[config.mk]
export PLATFORM = asap7
export DESIGN_NAME = fsm_sequencer
export DESIGN_NICKNAME = d
export VERILOG_FILES = /design/src/rtl/fsm_seq_pkg.sv /design/src/rtl/fsm_seq_mem.sv /design/src/rtl/fsm_sequencer.sv
export SDC_FILE = /design/constraint.sdc
export NUM_CORES = 1
export LEC_CHECK = 0
export ABC_AREA = 1
export CORE_ASPECT_RATIO = 1.1
export CORE_UTILIZATION = 40
export CORNER = WC
export DETAILED_ROUTE_END_ITERATION = 12
export DONT_BUFFER_PORTS = 1
export PLACE_DENSITY = 0.65
export SKIP_CTS_REPAIR_TIMING = 1
export SLEW_MARGIN = 25
export SYNTH_ARGS = -nofsm -noshare
export SYNTH_HDL_FRONTEND = slang
export SYNTH_SLANG_ARGS = --single-unit
[constraint.sdc]
# times in ps, capacitances in fF
create_clock -name clk -period 1050 [get_ports clk]
set_input_delay 105 -clock clk [delete_from_list [all_inputs] [get_ports clk]]
set_output_delay 105 -clock clk [all_outputs]
set_load 5 [all_outputs]
[src/rtl/fsm_seq_pkg.sv]
// Shared state encoding and parameter defaults for the program-driven sequencer.
// Optional signature output is enabled with macro FSM_SEQ_SIG_EN.
package fsm_seq_pkg;
  localparam int DEPTH_DEF = 16;
  localparam int W_DEF     = 8;

  typedef enum logic [2:0] {
    S_IDLE,
    S_RST_SM,
    S_PLAY,
    S_DRAIN,
    S_DONE
  } state_t;
endpackage

[src/rtl/fsm_seq_mem.sv]
// Program memory: one synchronous write port, one asynchronous read port.
// Contents are intentionally left unreset.
module fsm_seq_mem
  import fsm_seq_pkg::*;
#(
  parameter int DEPTH = DEPTH_DEF,
  parameter int W     = W_DEF
) (
  input  logic                     clk,
  input  logic                     i_we,
  input  logic [$clog2(DEPTH)-1:0] i_waddr,
  input  logic [W-1:0]             i_wdata,
  input  logic [$clog2(DEPTH)-1:0] i_raddr,
  output logic [W-1:0]             o_rdata
);

  logic [W-1:0] r_mem [DEPTH];

  always_ff @(posedge clk) begin
    if (i_we) r_mem[i_waddr] <= i_wdata;
  end

  assign o_rdata = r_mem[i_raddr];

endmodule

[src/rtl/fsm_sequencer.sv]
// Plays a stored U-word program into an external state machine and captures C.
// Define FSM_SEQ_SIG_EN to add the rotate-XOR signature output sig.
module fsm_sequencer
  import fsm_seq_pkg::*;
#(
  parameter int DEPTH = DEPTH_DEF,
  parameter int W     = W_DEF
) (
  input  logic                     clk,
  input  logic                     rst,
  input  logic                     wr_en,
  input  logic [$clog2(DEPTH)-1:0] wr_addr,
  input  logic [W-1:0]             wr_data,
  input  logic [$clog2(DEPTH):0]   len,
  input  logic                     start,
  input  logic                     abort,
  output logic                     sm_rst,
  output logic [W-1:0]             sm_U,
  input  logic [W-1:0]             sm_C,
  output logic                     busy,
  output logic                     done,
  output logic [W-1:0]             last_C
`ifdef FSM_SEQ_SIG_EN
  ,
  output logic [W-1:0]             sig
`endif
);

  localparam int AW = $clog2(DEPTH);
  localparam logic [AW:0] L_DEPTH = (AW+1)'(DEPTH);
  localparam logic [AW:0] L_ONE   = (AW+1)'(1);

  state_t        r_state, w_next;
  logic [AW-1:0] r_idx, w_idx_nx;
  logic [AW:0]   r_len, w_len_nx;
  logic [AW:0]   w_len_clamp;
  logic [AW:0]   w_idx_p1;
  logic          w_last;
  logic          w_we;
  logic [W-1:0]  w_rdata;

  logic          r_sm_rst;
  logic [W-1:0]  r_sm_U;
  logic          r_busy;
  logic          r_done;
  logic [W-1:0]  r_last_C;

  assign w_we        = wr_en && (r_state == S_IDLE);
  assign w_len_clamp = (len > L_DEPTH) ? L_DEPTH : len;
  assign w_idx_p1    = {1'b0, r_idx} + L_ONE;
  assign w_last      = (w_idx_p1 == r_len);

  // Read address is the index of the word about to be presented.
  fsm_seq_mem #(
    .DEPTH(DEPTH),
    .W    (W)
  ) u_mem (
    .clk    (clk),
    .i_we   (w_we),
    .i_waddr(wr_addr),
    .i_wdata(wr_data),
    .i_raddr(w_idx_nx),
    .o_rdata(w_rdata)
  );

  always_comb begin
    w_next   = r_state;
    w_idx_nx = r_idx;
    w_len_nx = r_len;
    unique case (r_state)
      S_IDLE: begin
        if (start && !abort) begin
          w_next   = S_RST_SM;
          w_len_nx = w_len_clamp;
          w_idx_nx = '0;
        end
      end
      S_RST_SM: begin
        w_idx_nx = '0;
        w_next   = (r_len == '0) ? S_DRAIN : S_PLAY;
      end
      S_PLAY: begin
        if (w_last) w_next = S_DRAIN;
        else        w_idx_nx = w_idx_p1[AW-1:0];
      end
      S_DRAIN: w_next = S_DONE;
      S_DONE:  w_next = S_IDLE;
      default: w_next = S_IDLE;
    endcase
    if (abort) w_next = S_IDLE;
  end

  always_ff @(posedge clk or posedge rst) begin
    if (rst) begin
      r_state  <= S_IDLE;
      r_idx    <= '0;
      r_len    <= '0;
      r_sm_rst <= 1'b0;
      r_sm_U   <= '0;
      r_busy   <= 1'b0;
      r_done   <= 1'b0;
      r_last_C <= '0;
    end else begin
      r_state  <= w_next;
      r_idx    <= w_idx_nx;
      r_len    <= w_len_nx;
      r_sm_rst <= (w_next == S_RST_SM);
      r_sm_U   <= (w_next == S_PLAY) ? w_rdata : '0;
      r_busy   <= (w_next != S_IDLE);
      r_done   <= (w_next == S_DONE);
      if (r_state == S_DRAIN && w_next == S_DONE)
        r_last_C <= sm_C;
    end
  end

  assign sm_rst = r_sm_rst;
  assign sm_U   = r_sm_U;
  assign busy   = r_busy;
  assign done   = r_done;
  assign last_C = r_last_C;

`ifdef FSM_SEQ_SIG_EN
  logic [W-1:0] r_sig;
  logic         w_samp;

  // Sample C once per played word after the first, plus once in DRAIN.
  assign w_samp = (w_next != S_IDLE) &&
                  ((r_state == S_PLAY && r_idx != '0) ||
                   (r_state == S_DRAIN));

  always_ff @(posedge clk or posedge rst) begin
    if (rst) begin
      r_sig <= '0;
    end else if (r_state == S_IDLE && w_next == S_RST_SM) begin
      r_sig <= '0;
    end else if (w_samp) begin
      r_sig <= {r_sig[W-2:0], r_sig[W-1]} ^ sm_C;
    end
  end

  assign sig = r_sig;
`endif

endmodule
======== After elaboration in Yosys (flattened, before gate mapping) ========
Memory sizes are Yosys's and may differ from the RTL's.
Index checks and enable logic that the tools add are counted.
word-level totals
  register bits ........................... 31
  latch bits .............................. 0
  memory bits (writable) .................. 128
  ROM bits ................................ 0
  input bits .............................. 30
  output and inout bits ................... 19
  logic and storage cells ................. 38
  memories kept ........................... 1
operators by class
  add/sub/neg operators ................... 1
  $mul .................................... 0
  divide/modulo/power cells ............... 0
  magnitude comparators ................... 1
  equal/unequal tests ..................... 7
  shift-type cells ........................ 0
  mux-type cells .......................... 12
  bitwise logic cells ..................... 0
  reduce and logical (&&, ||, !) cells .... 8
memories
  name         words  bits a word  rd ports  clocked after memory_dff  write ports  line               RTL
  u_mem.r_mem  16     8            1         0                         1            fsm_seq_mem.sv:17  logic [W-1:0] r_mem [DEPTH];
operators with widths
  operator                                                         count
  3-bit one-hot mux with 4 select lines                            1
  4-bit one-hot mux with 3 select lines                            1
  3-bit by 2-bit == test with 1-bit output, second input constant  3
  3-bit 2-to-1 mux                                                 3
  4-bit 2-to-1 mux                                                 2
  8-bit 2-to-1 mux                                                 1
  3-bit by 1-bit == test with 1-bit output, second input constant  2
  4-bit by 1-bit adder with 5-bit output, second input constant    1
  5-bit == test                                                    1
  5-bit > comparator, second input constant                        1
  5-bit zero test                                                  1
  5-bit 2-to-1 mux                                                 1
  3-bit == test, second input constant                             1
  1-bit logical AND                                                3
  3-bit zero test                                                  1
  1-bit 2-to-1 mux                                                 3
  3-bit nonzero test                                               1
  2-bit AND reduction                                              1
  1-bit zero test                                                  1

======== Logic depth before layout (Yosys ltp) ========
Gate-level depths: netlist of the first run.
  depth after elaboration ................. 7
  mapped depth ............................ 18
  gate-level depth less buffers ........... 15

======== By module ========
Synthesis of the first run repeated with hierarchy kept, for this count alone.
unflattened totals
  cells, all modules ...................... 863
  area, all modules ....................... 119.848 um^2
by module, submodules not included
  module         instances  cells an instance  area an instance (um^2)  sequential area each (um^2)
  fsm_seq_mem    1          706                96.753                   37.325
  fsm_sequencer  1          157                23.095                   11.372

======== Least setup slack after synthesis of the first run ========
Ideal clock, no wire load.
  path kind ............................... register -> register
  start ................................... reg r_idx[0]
  end ..................................... reg r_sm_U[0] (netlist: sm_U[0])
  library setup time ...................... 38.5 ps
  data arrival time ....................... 563.4 ps
  data required time ...................... 1011.5 ps
  slack ................................... 448.1 ps
  stages on the path, launching flop included .. 17
  path buffers ............................ 3
  period minus slack after synthesis ...... 601.9 ps
  cell sequence ........................... DFFASRHQNx1 > BUFx6f > XOR2x1 > XOR2x2 > NAND2x2 > NOR2x2 > INVx2 > OAI21x1 > NAND2x2 > OAI21x1 > BUFx6f > BUFx3 > AOI21x1 > AOI21x1 > AOI21x1 > NAND2x1 > AOI21x1
on the way
  longest elaborated chain between the ends .. 7
  elaborated cells on any way between the ends .. 11
  those cells by class .................... 1 x add/sub; 2 x eq/ne; 7 x mux; 1 x memory
RTL lines
  element                                                                    line                  RTL
  from (decl)                                                                fsm_sequencer.sv:34   logic [AW-1:0] r_idx, w_idx_nx;
  from (signal assigned)                                                     fsm_sequencer.sv:105  r_idx <= w_idx_nx;
  parallel branches: the longest is 6 deep, another holds memory 16 x 8 bit  --
  8-bit 2-to-1 mux *                                                         fsm_sequencer.sv:108  r_sm_U <= (w_next == S_PLAY) ? w_rdata : '0;
  to (signal assigned)                                                       fsm_sequencer.sv:108
  to (decl)                                                                  fsm_sequencer.sv:43   logic [W-1:0] r_sm_U;
Every way passes the cells marked *.
A chain may end at the register's enable or synchronous reset.

======== Worst setup path after layout of the first run ========
  start ................................... reg r_idx[0]
  end ..................................... reg r_sm_U[2] (netlist: sm_U[2])
Same word-level chain as after synthesis.

==> results.json, run 1 <==
{
  "io_buffers": 0,
  "ys_ff_latch": 158,
  "routed_wl_um": 2380,
  "yosys.area.top_type": "DFFHQNx1",
  "synthesis.instances": 902,
  "worst_slack_ps": 177.4,
  "grt_pass1_vias": 6542,
  "rows": 66,
  "clkSinkCount": 158,
  "fin_crit_ps": 872.6,
  "min_period_over_period_pct": 83.10,
  "cp_max_fo": 17,
  "viasPerCell": 7.021,
  "die_y_um": 20.04,
  "crit_chain": "NOR2x2, NAND2x2, AOI21x1, NOR2x1, NOR2x2, INVx2, OAI21x1, NAND2x2, OAI21x1, BUFx2, BUFx6f, BUFx10, AOI21x1, AOI21x1, AOI21x1, NAND2x1, AOI21x1",
  "syn_area_per_cell_um2": 0.1311,
  "tightest_slew_ps": 235.2,
  "min_path_type": "in2async",
  "area_growth_pct": 8.443,
  "io_pins": 49,
  "fin_tns_setup_ps": 0,
  "max-cap-violations": 0,
  "drc_errors": 0,
  "wl_m4_um": 204,
  "outcome": "finished clean",
  "syn-cell-area_um2": 118.3,
  "wl_m2_um": 1045,
  "cts-root-buf": "BUFx4",
  "initial_utilization_pct": 40.57,
  "p_int_w": 0.0003549,
  "synth_area_leaders": "DFFHQNx1 (32%), NAND2x1 (12%), AOI21x1 (11%), DFFASRHQNx1 (9.6%), OA21x2 (8.3%)",
  "grt_usage_pct": 7.750,
  "core_um2": 291.6,
  "powerDensity_mw_per_mm2": 4275,
  "wl_per_cell_um": 2.202,
  "ys_warn_count": 1,
  "grt_overflow": 0,
  "gp_congestion": 0.5489,
  "rsz0062_at_grt": "no",
  "layout_common_cells": "NAND2x1 (157), DFFHQNx1 (128), AOI21x1 (112)",
  "drtPass1Iterations": 4,
  "slew_viol_final": 0,
  "setup_violations": 0,
  "antenna_cells": 0,
  "p_sw_w": 0.0001921,
  "end_kind": "flop",
  "combinationalPowerShare_pct": 35.6,
  "crit_required_ps": 1136,
  "synth.distinct_cells": 34,
  "nNetsFinal": 967,
  "layout-drive-gt1-share_pct": 22.34,
  "path_common_cell": "AOI21x1",
  "seq_power_share_pct": 39.8,
  "max_stage_delay_ps": 161,
  "detail-route-antenna-nets": 0,
  "layout_commonest_cell": "NAND2x1",
  "vias": 7590,
  "die_x_um": 18.40,
  "p_sw_share_pct": 35.03,
  "drtIter0Drc": 154,
  "grt_max_degree": 31,
  "max_freq_mhz": 1146,
  "clk_latency_ps": 128,
  "dp.final_hpwl_um": 1553,
  "cts_max_path_buffers": 2,
  "design.die.area_um2": 368.6,
  "clkTransAtPathRegs_ps": 29,
  "p_clk_share_pct": 24.6,
  "cts_tree": "done",
  "cts_buffers": 17,
  "route.m3.wl_um": 1103,
  "start_kind": "flop",
  "h-tree-depth": 4,
  "crit_arrival_ps": 959,
  "finalHoldViolCount": 0,
  "grt_pass1_wl_um": 3593,
  "fin_skew_ps": 10.03,
  "dp_slack_ps": 184.9,
  "leakage_nw": 1398,
  "async_flop_share_pct": 18.99,
  "seq_area_frac_synth_pct": 41.17,
  "synth_top_flop_cell": "DFFHQNx1",
  "crit_slowest_cell": "DFFASRHQNx1",
  "vdd_drop_max_v": 0.002150,
  "max_slew_margin_pct": 26.51,
  "yosysTopAreaCellShare_pct": 31.55,
  "critical_path_class": "reg2reg"
}
[registers in the layout, summed over array words and instances (netlist names)]
signal,flops
r_state,2
u_mem.r_mem,128
busy,1
done,1
r_idx,4
r_len,5
last_C,8
sm_rst,1
sm_U,8
[logic make-up (layout without fill, tap and decap cells)]
kind of cell    Yosys count  in the layout  synth area share (%)
simple gates            284            284                 21.69
flops                   158            158                 41.17
xor+xnor                  3              3                0.4191
buf+inv                 143            161                 8.135
compound gates          313            313                 28.55
other cells               1             30               0.03698
[stage by stage]
stage	utilization (%)	std cells	cell area (um2)	hold WS [ps]	total power, W
after floorplan	-	931	119.6	90.89	0.0003989
after global placement	40.37	1000	117.7	96.49	0.0004046
after detailed placement	40.69	1004	118.6	96.67	0.0004123
after CTS	42.60	1035	124.2	-28.72	0.0005455
after global routing	43.99	1081	128.3	1.084	0.0005667
final	43.99	1081	128.3	1.872	0.0005484
[path summary, 6_finish.rpt]
path                       cells past startpoint                           to                        start  slack [ps]
hold / removal                                 1            sm_U[3]$_DFF_PP0_                          rst           2
setup / recovery                              17            sm_U[2]$_DFF_PP0_           r_idx[0]$_DFF_PP0_         177
max in group asynchronous                      1           r_idx[0]$_DFF_PP0_                          rst         994
min in group clk                               2         r_state[0]$_DFF_PP0_                        abort           8
hold reg to reg                                2  u_mem.r_mem[7][3]$_DFFE_PP_  u_mem.r_mem[7][3]$_DFFE_PP_          98
setup reg to reg                              17            sm_U[2]$_DFF_PP0_           r_idx[0]$_DFF_PP0_         177
[cell type report]
type,count,area [um2]
Clock buffer,23,4.753
Clock inverter,8,0.8311
Fill cell,1433,163.3
Inverter,74,3.470
Multi-Input combinational cell,600,59.92
Sequential cell,158,48.70
Tap cell,132,3.849
Tie cell,30,1.312
Timing Repair Buffer,56,5.438
[Yosys cell counts, types with 2 or more instances]
library cell,count
AND2x2,11
AND3x1,14
AO21x1,50
AO22x1,4
AOI21x1,112
AOI22x1,2
BUFx12f,2
BUFx2,47
BUFx3,8
BUFx4,2
BUFx4f,4
BUFx6f,5
DFFASRHQNx1,30
DFFHQNx1,128
INVx1,66
INVx2,4
INVx3,3
NAND2x1,157
NAND2x2,3
NOR2x1,68
NOR2x2,3
NOR3x1,4
OA21x2,96
OAI21x1,49
OR3x1,20
XOR2x2,2
[worst max-delay path: cells and delay by family (launching register included)]
| family | cells | cell delay [ps] |
|---|---|---|
| AOI/OAI and AO/OA | 7 | 210 |
| buffers and inverters | 4 | 183 |
| DFF | 1 | 161 |
| and+or+nand+nor | 6 | 269 |
[metal layers]
metal	vias up	global-route usage (%)	share of wire, %
M1	2974	-	-
M2	4233	19.60	44
M3	358	14.41	46
M4	25	2.337	8.6
M5	0	1.628	1.1
M6	0	0	0
M7	-	0	0
[power groups by stage]
stage | Sequential, W | Combinational [W] | Clock, W
3_5_place_dp | 0.000222 | 0.000190 | 0
2_1_floorplan | 0.000218 | 0.000181 | 0
6_report | 0.000218 | 0.000195 | 0.000135
3_3_place_gp | 0.000222 | 0.000182 | 0
5_1_grt | 0.000220 | 0.000205 | 0.000141
4_1_cts | 0.000218 | 0.000191 | 0.000136
Note: power is estimated with default switching activity, not from simulation.
==> run 2, diff against run 1 <==
--- a/config.mk
+++ b/config.mk
@@ -11,7 +11,7 @@
 export CORNER = WC
 export DETAILED_ROUTE_END_ITERATION = 12
 export DONT_BUFFER_PORTS = 1
-export PLACE_DENSITY = 0.65
+export PLACE_DENSITY = 0.67
 export SKIP_CTS_REPAIR_TIMING = 1
 export SLEW_MARGIN = 25
 export SYNTH_ARGS = -nofsm -noshare
==> constraint.sdc (replaced) <==
# times in ps, capacitances in fF
create_clock -name clk -period 750 [get_ports clk]
set_input_delay 75 -clock clk [delete_from_list [all_inputs] [get_ports clk]]
set_output_delay 75 -clock clk [all_outputs]
set_load 5 [all_outputs]
==> run 2 against run 1 <==
Net effect: clock-buffer cell count up 1; die area is the same; clock skew shrank 0.97 ps; wire length down 1.8%; combinational power grew 39%; sequential cell count is the same; critical endpoint is now sm_U[1]$_DFF_PP0_; non-clock buffer count is 21 higher; maximum frequency rose by 21%; critical path depth is 4 lower; cell area grew 0.97%.
==> results.json, run 2 (synthesized netlist as in run 1, its figures left out) <==
{
  "end_kind": "flop",
  "nNetsFinal": 988,
  "rows": 66,
  "max-cap-violations": 0,
  "rsz0062_at_grt": "no",
  "h-tree-depth": 4,
  "clk_latency_ps": 126,
  "cts-root-buf": "BUFx4",
  "start_kind": "flop",
  "io_buffers": 0,
  "crit_required_ps": 836,
  "die_y_um": 20.04,
  "finalHoldViolCount": 0,
  "grt_max_degree": 31,
  "routed_wl_um": 2338,
  "powerDensity_mw_per_mm2": 5934,
  "crit_slowest_cell": "DFFASRHQNx1",
  "layout-drive-gt1-share_pct": 24.10,
  "fin_skew_ps": 9.060,
  "clkSinkCount": 158,
  "max_stage_delay_ps": 135,
  "crit_chain": "NOR2x2, AND2x4, NOR3x1, NOR3x1, NAND2x1, OAI21x1, OAI21x1, BUFx2, AND2x2, OAI21x1, AOI21x1, NAND2x1, AOI21x1",
  "fin_tns_setup_ps": 0,
  "min_period_over_period_pct": 96.05,
  "seq_power_share_pct": 39.4,
  "grt_pass1_wl_um": 3565,
  "setup_violations": 0,
  "grt_pass1_vias": 6610,
  "p_sw_w": 0.0002681,
  "initial_utilization_pct": 40.57,
  "core_um2": 291.6,
  "top_register": "u_mem.r_mem",
  "p_clk_share_pct": 25.1,
  "grt_usage_pct": 7.577,
  "cts_buffers": 17,
  "path_common_cell": "OAI21x1",
  "fin_crit_ps": 720.4,
  "cts_max_path_buffers": 2,
  "critical_path_class": "reg2reg",
  "min_path_type": "in2reg",
  "dp.final_hpwl_um": 1564,
  "outcome": "finished clean",
  "vias": 7688,
  "hold_slack_ps": 3.202,
  "grt_overflow": 0,
  "vdd_drop_max_v": 0.002792,
  "path_buf_inv": 1,
  "antenna_cells": 0,
  "largest_reg_flops": 128,
  "crit_arrival_ps": 806,
  "die_x_um": 18.40,
  "gp_congestion": 0.5388,
  "p_int_w": 0.0004991,
  "drtIter0Drc": 142,
  "viasPerCell": 6.970,
  "dp_slack_ps": 38.12,
  "worst_slack_ps": 29.64,
  "cpLargestDelayFamily": "simple AND/OR/NAND/NOR gates",
  "area_growth_pct": 9.490,
  "drtPass1Iterations": 3,
  "r2r_setup_slack_ps": 30,
  "io_pins": 49,
  "clkTransAtPathRegs_ps": 24,
  "wl_m2_um": 1029,
  "tightest_slew_ps": 230.8,
  "layout_commonest_cell": "NAND2x1",
  "wl_per_cell_um": 2.120,
  "design.die.area_um2": 368.6,
  "detail-route-antenna-nets": 0,
  "leakage_nw": 1401,
  "drc_errors": 0,
  "cp_max_fo": 17,
  "max_freq_mhz": 1388,
  "layout_common_cells": "NAND2x1 (157), DFFHQNx1 (128), AOI21x1 (112)",
  "wl_m4_um": 202,
  "p_sw_share_pct": 34.88,
  "nFillCells": 1425,
  "combinationalPowerShare_pct": 35.4,
  "slew_viol_final": 0,
  "route.m3.wl_um": 1086,
  "max_slew_margin_pct": 27.86,
  "cts_tree": "done"
}
run 2: worst paths after layout:
check,from,cells after the start,to
min in group asynchronous,rst,2,last_C[2]$_DFFE_PP0P_
worst max-delay path,r_idx[1]$_DFF_PP0_,13,sm_U[1]$_DFF_PP0_
worst min register to register,r_len[4]$_DFFE_PP0P_,1,r_len[4]$_DFFE_PP0P_
worst min-delay path,abort,3,busy$_DFF_PP0_
max in group asynchronous,rst,2,r_idx[0]$_DFF_PP0_
worst max register to register,r_idx[1]$_DFF_PP0_,13,sm_U[1]$_DFF_PP0_
run 2: power by group through the flow:
stage          Sequential, W  Clock, W  Combinational [W]
3_5_place_dp        0.000309         0           0.000262
2_1_floorplan       0.000304         0           0.000254
4_1_cts             0.000303  0.000195           0.000263
6_report            0.000303  0.000193           0.000272
3_3_place_gp        0.000309         0           0.000261
5_1_grt             0.000306  0.000201           0.000286
run 2: final cells by class:
cell class / instances / area, um2 / area share, %
tap: 132 / 3.849 / 2.972
timing repair buffer: 77 / 6.299 / 4.863
tie: 30 / 1.312 / 1.013
clock buffer: 24 / 5.001 / 3.861
multi-input combinational: 600 / 59.92 / 46.27
sequential: 158 / 48.70 / 37.60
clock inverter: 8 / 0.9623 / 0.7430
inverter: 74 / 3.470 / 2.679
run 2: per-layer routing:
metal	share of wire (%)	global-route usage, %
M6	0	0
M5	0.86	1.316
M7	0	0
M4	8.6	2.800
M2	44	18.84
M3	46	14.15
run 2: through the flow:
stage / util, % / std cells / power, W / cell area, um2
after global placement: 40.61 / 1007 / 0.0005703 / 118.4
final: 44.42 / 1103 / 0.0007685 / 129.5
after global routing: 44.42 / 1103 / 0.0007932 / 129.5
after detailed placement: 40.61 / 1007 / 0.0005708 / 118.4
after CTS: 42.66 / 1039 / 0.0007608 / 124.4
after floorplan: - / 931 / 0.0005579 / 119.6
run 2: worst min-delay path: cells and delay by family:
kind,cells,cell delay (ps)
AO/OA/AOI/OAI,1,29
buffers and inverters,1,25
AND/OR/NAND/NOR,1,22
==> run 3, diff against run 2 <==
--- a/config.mk
+++ b/config.mk
@@ -6,9 +6,10 @@
 export NUM_CORES = 1
 export LEC_CHECK = 0
 export ABC_AREA = 1
-export CORE_ASPECT_RATIO = 1.1
+export CORE_ASPECT_RATIO = 1.75
 export CORE_UTILIZATION = 40
 export CORNER = WC
+export CTS_CLUSTER_SIZE = 30
 export DETAILED_ROUTE_END_ITERATION = 12
 export DONT_BUFFER_PORTS = 1
 export PLACE_DENSITY = 0.67
==> run 3 against run 2 <==
Net effect: clock skew up 3.3 ps; clock-buffer cell count up 3; maximum frequency up 2.4%; sequential power about the same; wire length up 7.7%; non-clock buffer count down 9.
==> results.json, run 3 (synthesized netlist as in run 1, its figures left out) <==
{
  "drtPass1Iterations": 3,
  "max-cap-violations": 0,
  "path_common_cell": "OAI21x1",
  "clkTransAtPathRegs_ps": 19,
  "p_int_w": 0.0005568,
  "io_buffers": 0,
  "seq_power_share_pct": 36.8,
  "grt_pass1_wl_um": 3719,
  "wl_per_cell_um": 2.234,
  "end_kind": "flop",
  "p_sw_share_pct": 32.94,
  "detail-route-antenna-nets": 0,
  "min_path_type": "in2reg",
  "outcome": "finished clean",
  "placed_cell_area_um2": 119.9,
  "grt_max_degree": 41,
  "combinationalPowerShare_pct": 32.5,
  "setup_violations": 0,
  "drtIter0Drc": 148,
  "slew_viol_final": 0,
  "rsz0062_at_grt": "no",
  "max_freq_mhz": 1421,
  "nNetsFinal": 979,
  "p_sw_w": 0.0002742,
  "leakage_nw": 1441,
  "r2r_setup_slack_ps": 46,
  "rows": 83,
  "initial_utilization_pct": 40.73,
  "dp.final_hpwl_um": 1733,
  "cp_max_fo": 40,
  "clkSinkCount": 158,
  "routed_wl_um": 2518,
  "layout_commonest_cell": "NAND2x1",
  "tightest_slew_ps": 237.2,
  "fin_tns_setup_ps": 0,
  "cts_max_path_buffers": 2,
  "max_slew_margin_pct": 25.87,
  "post-route-util_pct": 45.38,
  "clk_latency_ps": 115,
  "die_y_um": 24.75,
  "area_growth_pct": 11.41,
  "drc_errors": 0,
  "start_kind": "flop",
  "max_stage_delay_ps": 136,
  "crit_slowest_cell": "DFFASRHQNx1",
  "io_pins": 49,
  "grt_usage_pct": 8.157,
  "hold_slack_ps": 12.31,
  "viasPerCell": 6.736,
  "crit_arrival_ps": 774,
  "crit_required_ps": 820,
  "crit_chain": "INVx2, NAND2x1, OAI21x1, AOI21x1, NOR3x1, NAND2x1, OAI21x1, OAI21x1, BUFx5, AND2x2, OAI21x1, AOI21x1, NAND2x1, AOI21x1",
  "core_um2": 290.4,
  "cts_tree": "done",
  "grt_overflow": 0,
  "layout_common_cells": "NAND2x1 (157), DFFHQNx1 (128), AOI21x1 (112)",
  "fin_skew_ps": 12.31,
  "largest_reg_flops": 128,
  "min_period_over_period_pct": 93.82,
  "vdd_drop_max_v": 0.002590,
  "layout-drive-gt1-share_pct": 23.31,
  "die_x_um": 15.00,
  "grt_pass1_vias": 6833,
  "cts_buffers": 17,
  "powerDensity_mw_per_mm2": 6317,
  "post-route-cell-area_um2": 131.8,
  "design.die.area_um2": 371.2,
  "fin_crit_ps": 703.6,
  "antenna_cells": 0,
  "h-tree-depth": 4,
  "worst_slack_ps": 46.36,
  "finalHoldViolCount": 0,
  "dp_slack_ps": 56.81,
  "p_clk_share_pct": 30.8,
  "vias": 7592,
  "cts-root-buf": "BUFx8",
  "top_register": "u_mem.r_mem",
  "gp_congestion": 0.5634,
  "critical_path_class": "reg2reg"
}
-- run 3: changes by cell type in the layout (fill, tap and decap cells not counted), moves of 2 or more --
cell     change
BUFx16f     +16
BUFx4f       +2
BUFx2        -8
BUFx10      -16
INVx5        -2
-- run 3: final timing paths --
| check | from | endpoint | depth (start not counted) |
|---|---|---|---|
| max reg2reg | r_idx[0]$_DFF_PP0_ | sm_U[7]$_DFF_PP0_ | 14 |
| max in group asynchronous | rst | sm_U[4]$_DFF_PP0_ | 2 |
| max | r_idx[0]$_DFF_PP0_ | sm_U[7]$_DFF_PP0_ | 14 |
| min | wr_addr[0] | u_mem.r_mem[2][3]$_DFFE_PP_ | 3 |
| min in group asynchronous | rst | sm_U[6]$_DFF_PP0_ | 2 |
| min reg2reg | u_mem.r_mem[14][4]$_DFFE_PP_ | u_mem.r_mem[14][4]$_DFFE_PP_ | 2 |
-- run 3: layer usage --
| metal | vias up | track usage, % | routed length [um] |
|---|---|---|---|
| M1 | 2997 | - | - |
| M2 | 4251 | 16.75 | 918 |
| M3 | 327 | 18.40 | 1399 |
| M4 | 17 | 2.265 | 169 |
| M5 | 0 | 1.886 | 30 |
| M6 | 0 | 0 | 0 |
| M7 | - | 0 | 0 |
-- run 3: power by group through the flow --
stage	Sequential (W)	Combinational, W	Clock [W]
finish	0.000306	0.000270	0.000256
global route	0.000309	0.000284	0.000265
CTS	0.000306	0.000260	0.000258
detailed placement	0.000311	0.000260	0
global placement	0.000311	0.000258	0
floorplan	0.000304	0.000254	0
-- run 3: final cells by class --
type / instances / area, um2
sequential: 158 / 48.70
tap: 166 / 4.841
inverter: 74 / 3.470
timing repair buffer: 68 / 5.570
clock inverter: 4 / 0.3645
fill: 1475 / 158.6
tie: 30 / 1.312
clock buffer: 27 / 7.611
multi-input combinational: 600 / 59.92
-- run 3: through the flow --
stage | std cells | total power, W
finish | 1127 | 0.0008325
global route | 1127 | 0.0008582
CTS | 1077 | 0.0008251
detailed placement | 1046 | 0.0005704
global placement | 1040 | 0.0005692
floorplan | 931 | 0.0005579
-- run 3: worst max-delay path: cells and delay by family (launching register included) --
family,cells,cell delay [ps]
DFF,1,136
buffers and inverters,2,127
and+or+nand+nor,5,185
AOI/OAI and AO/OA,7,186
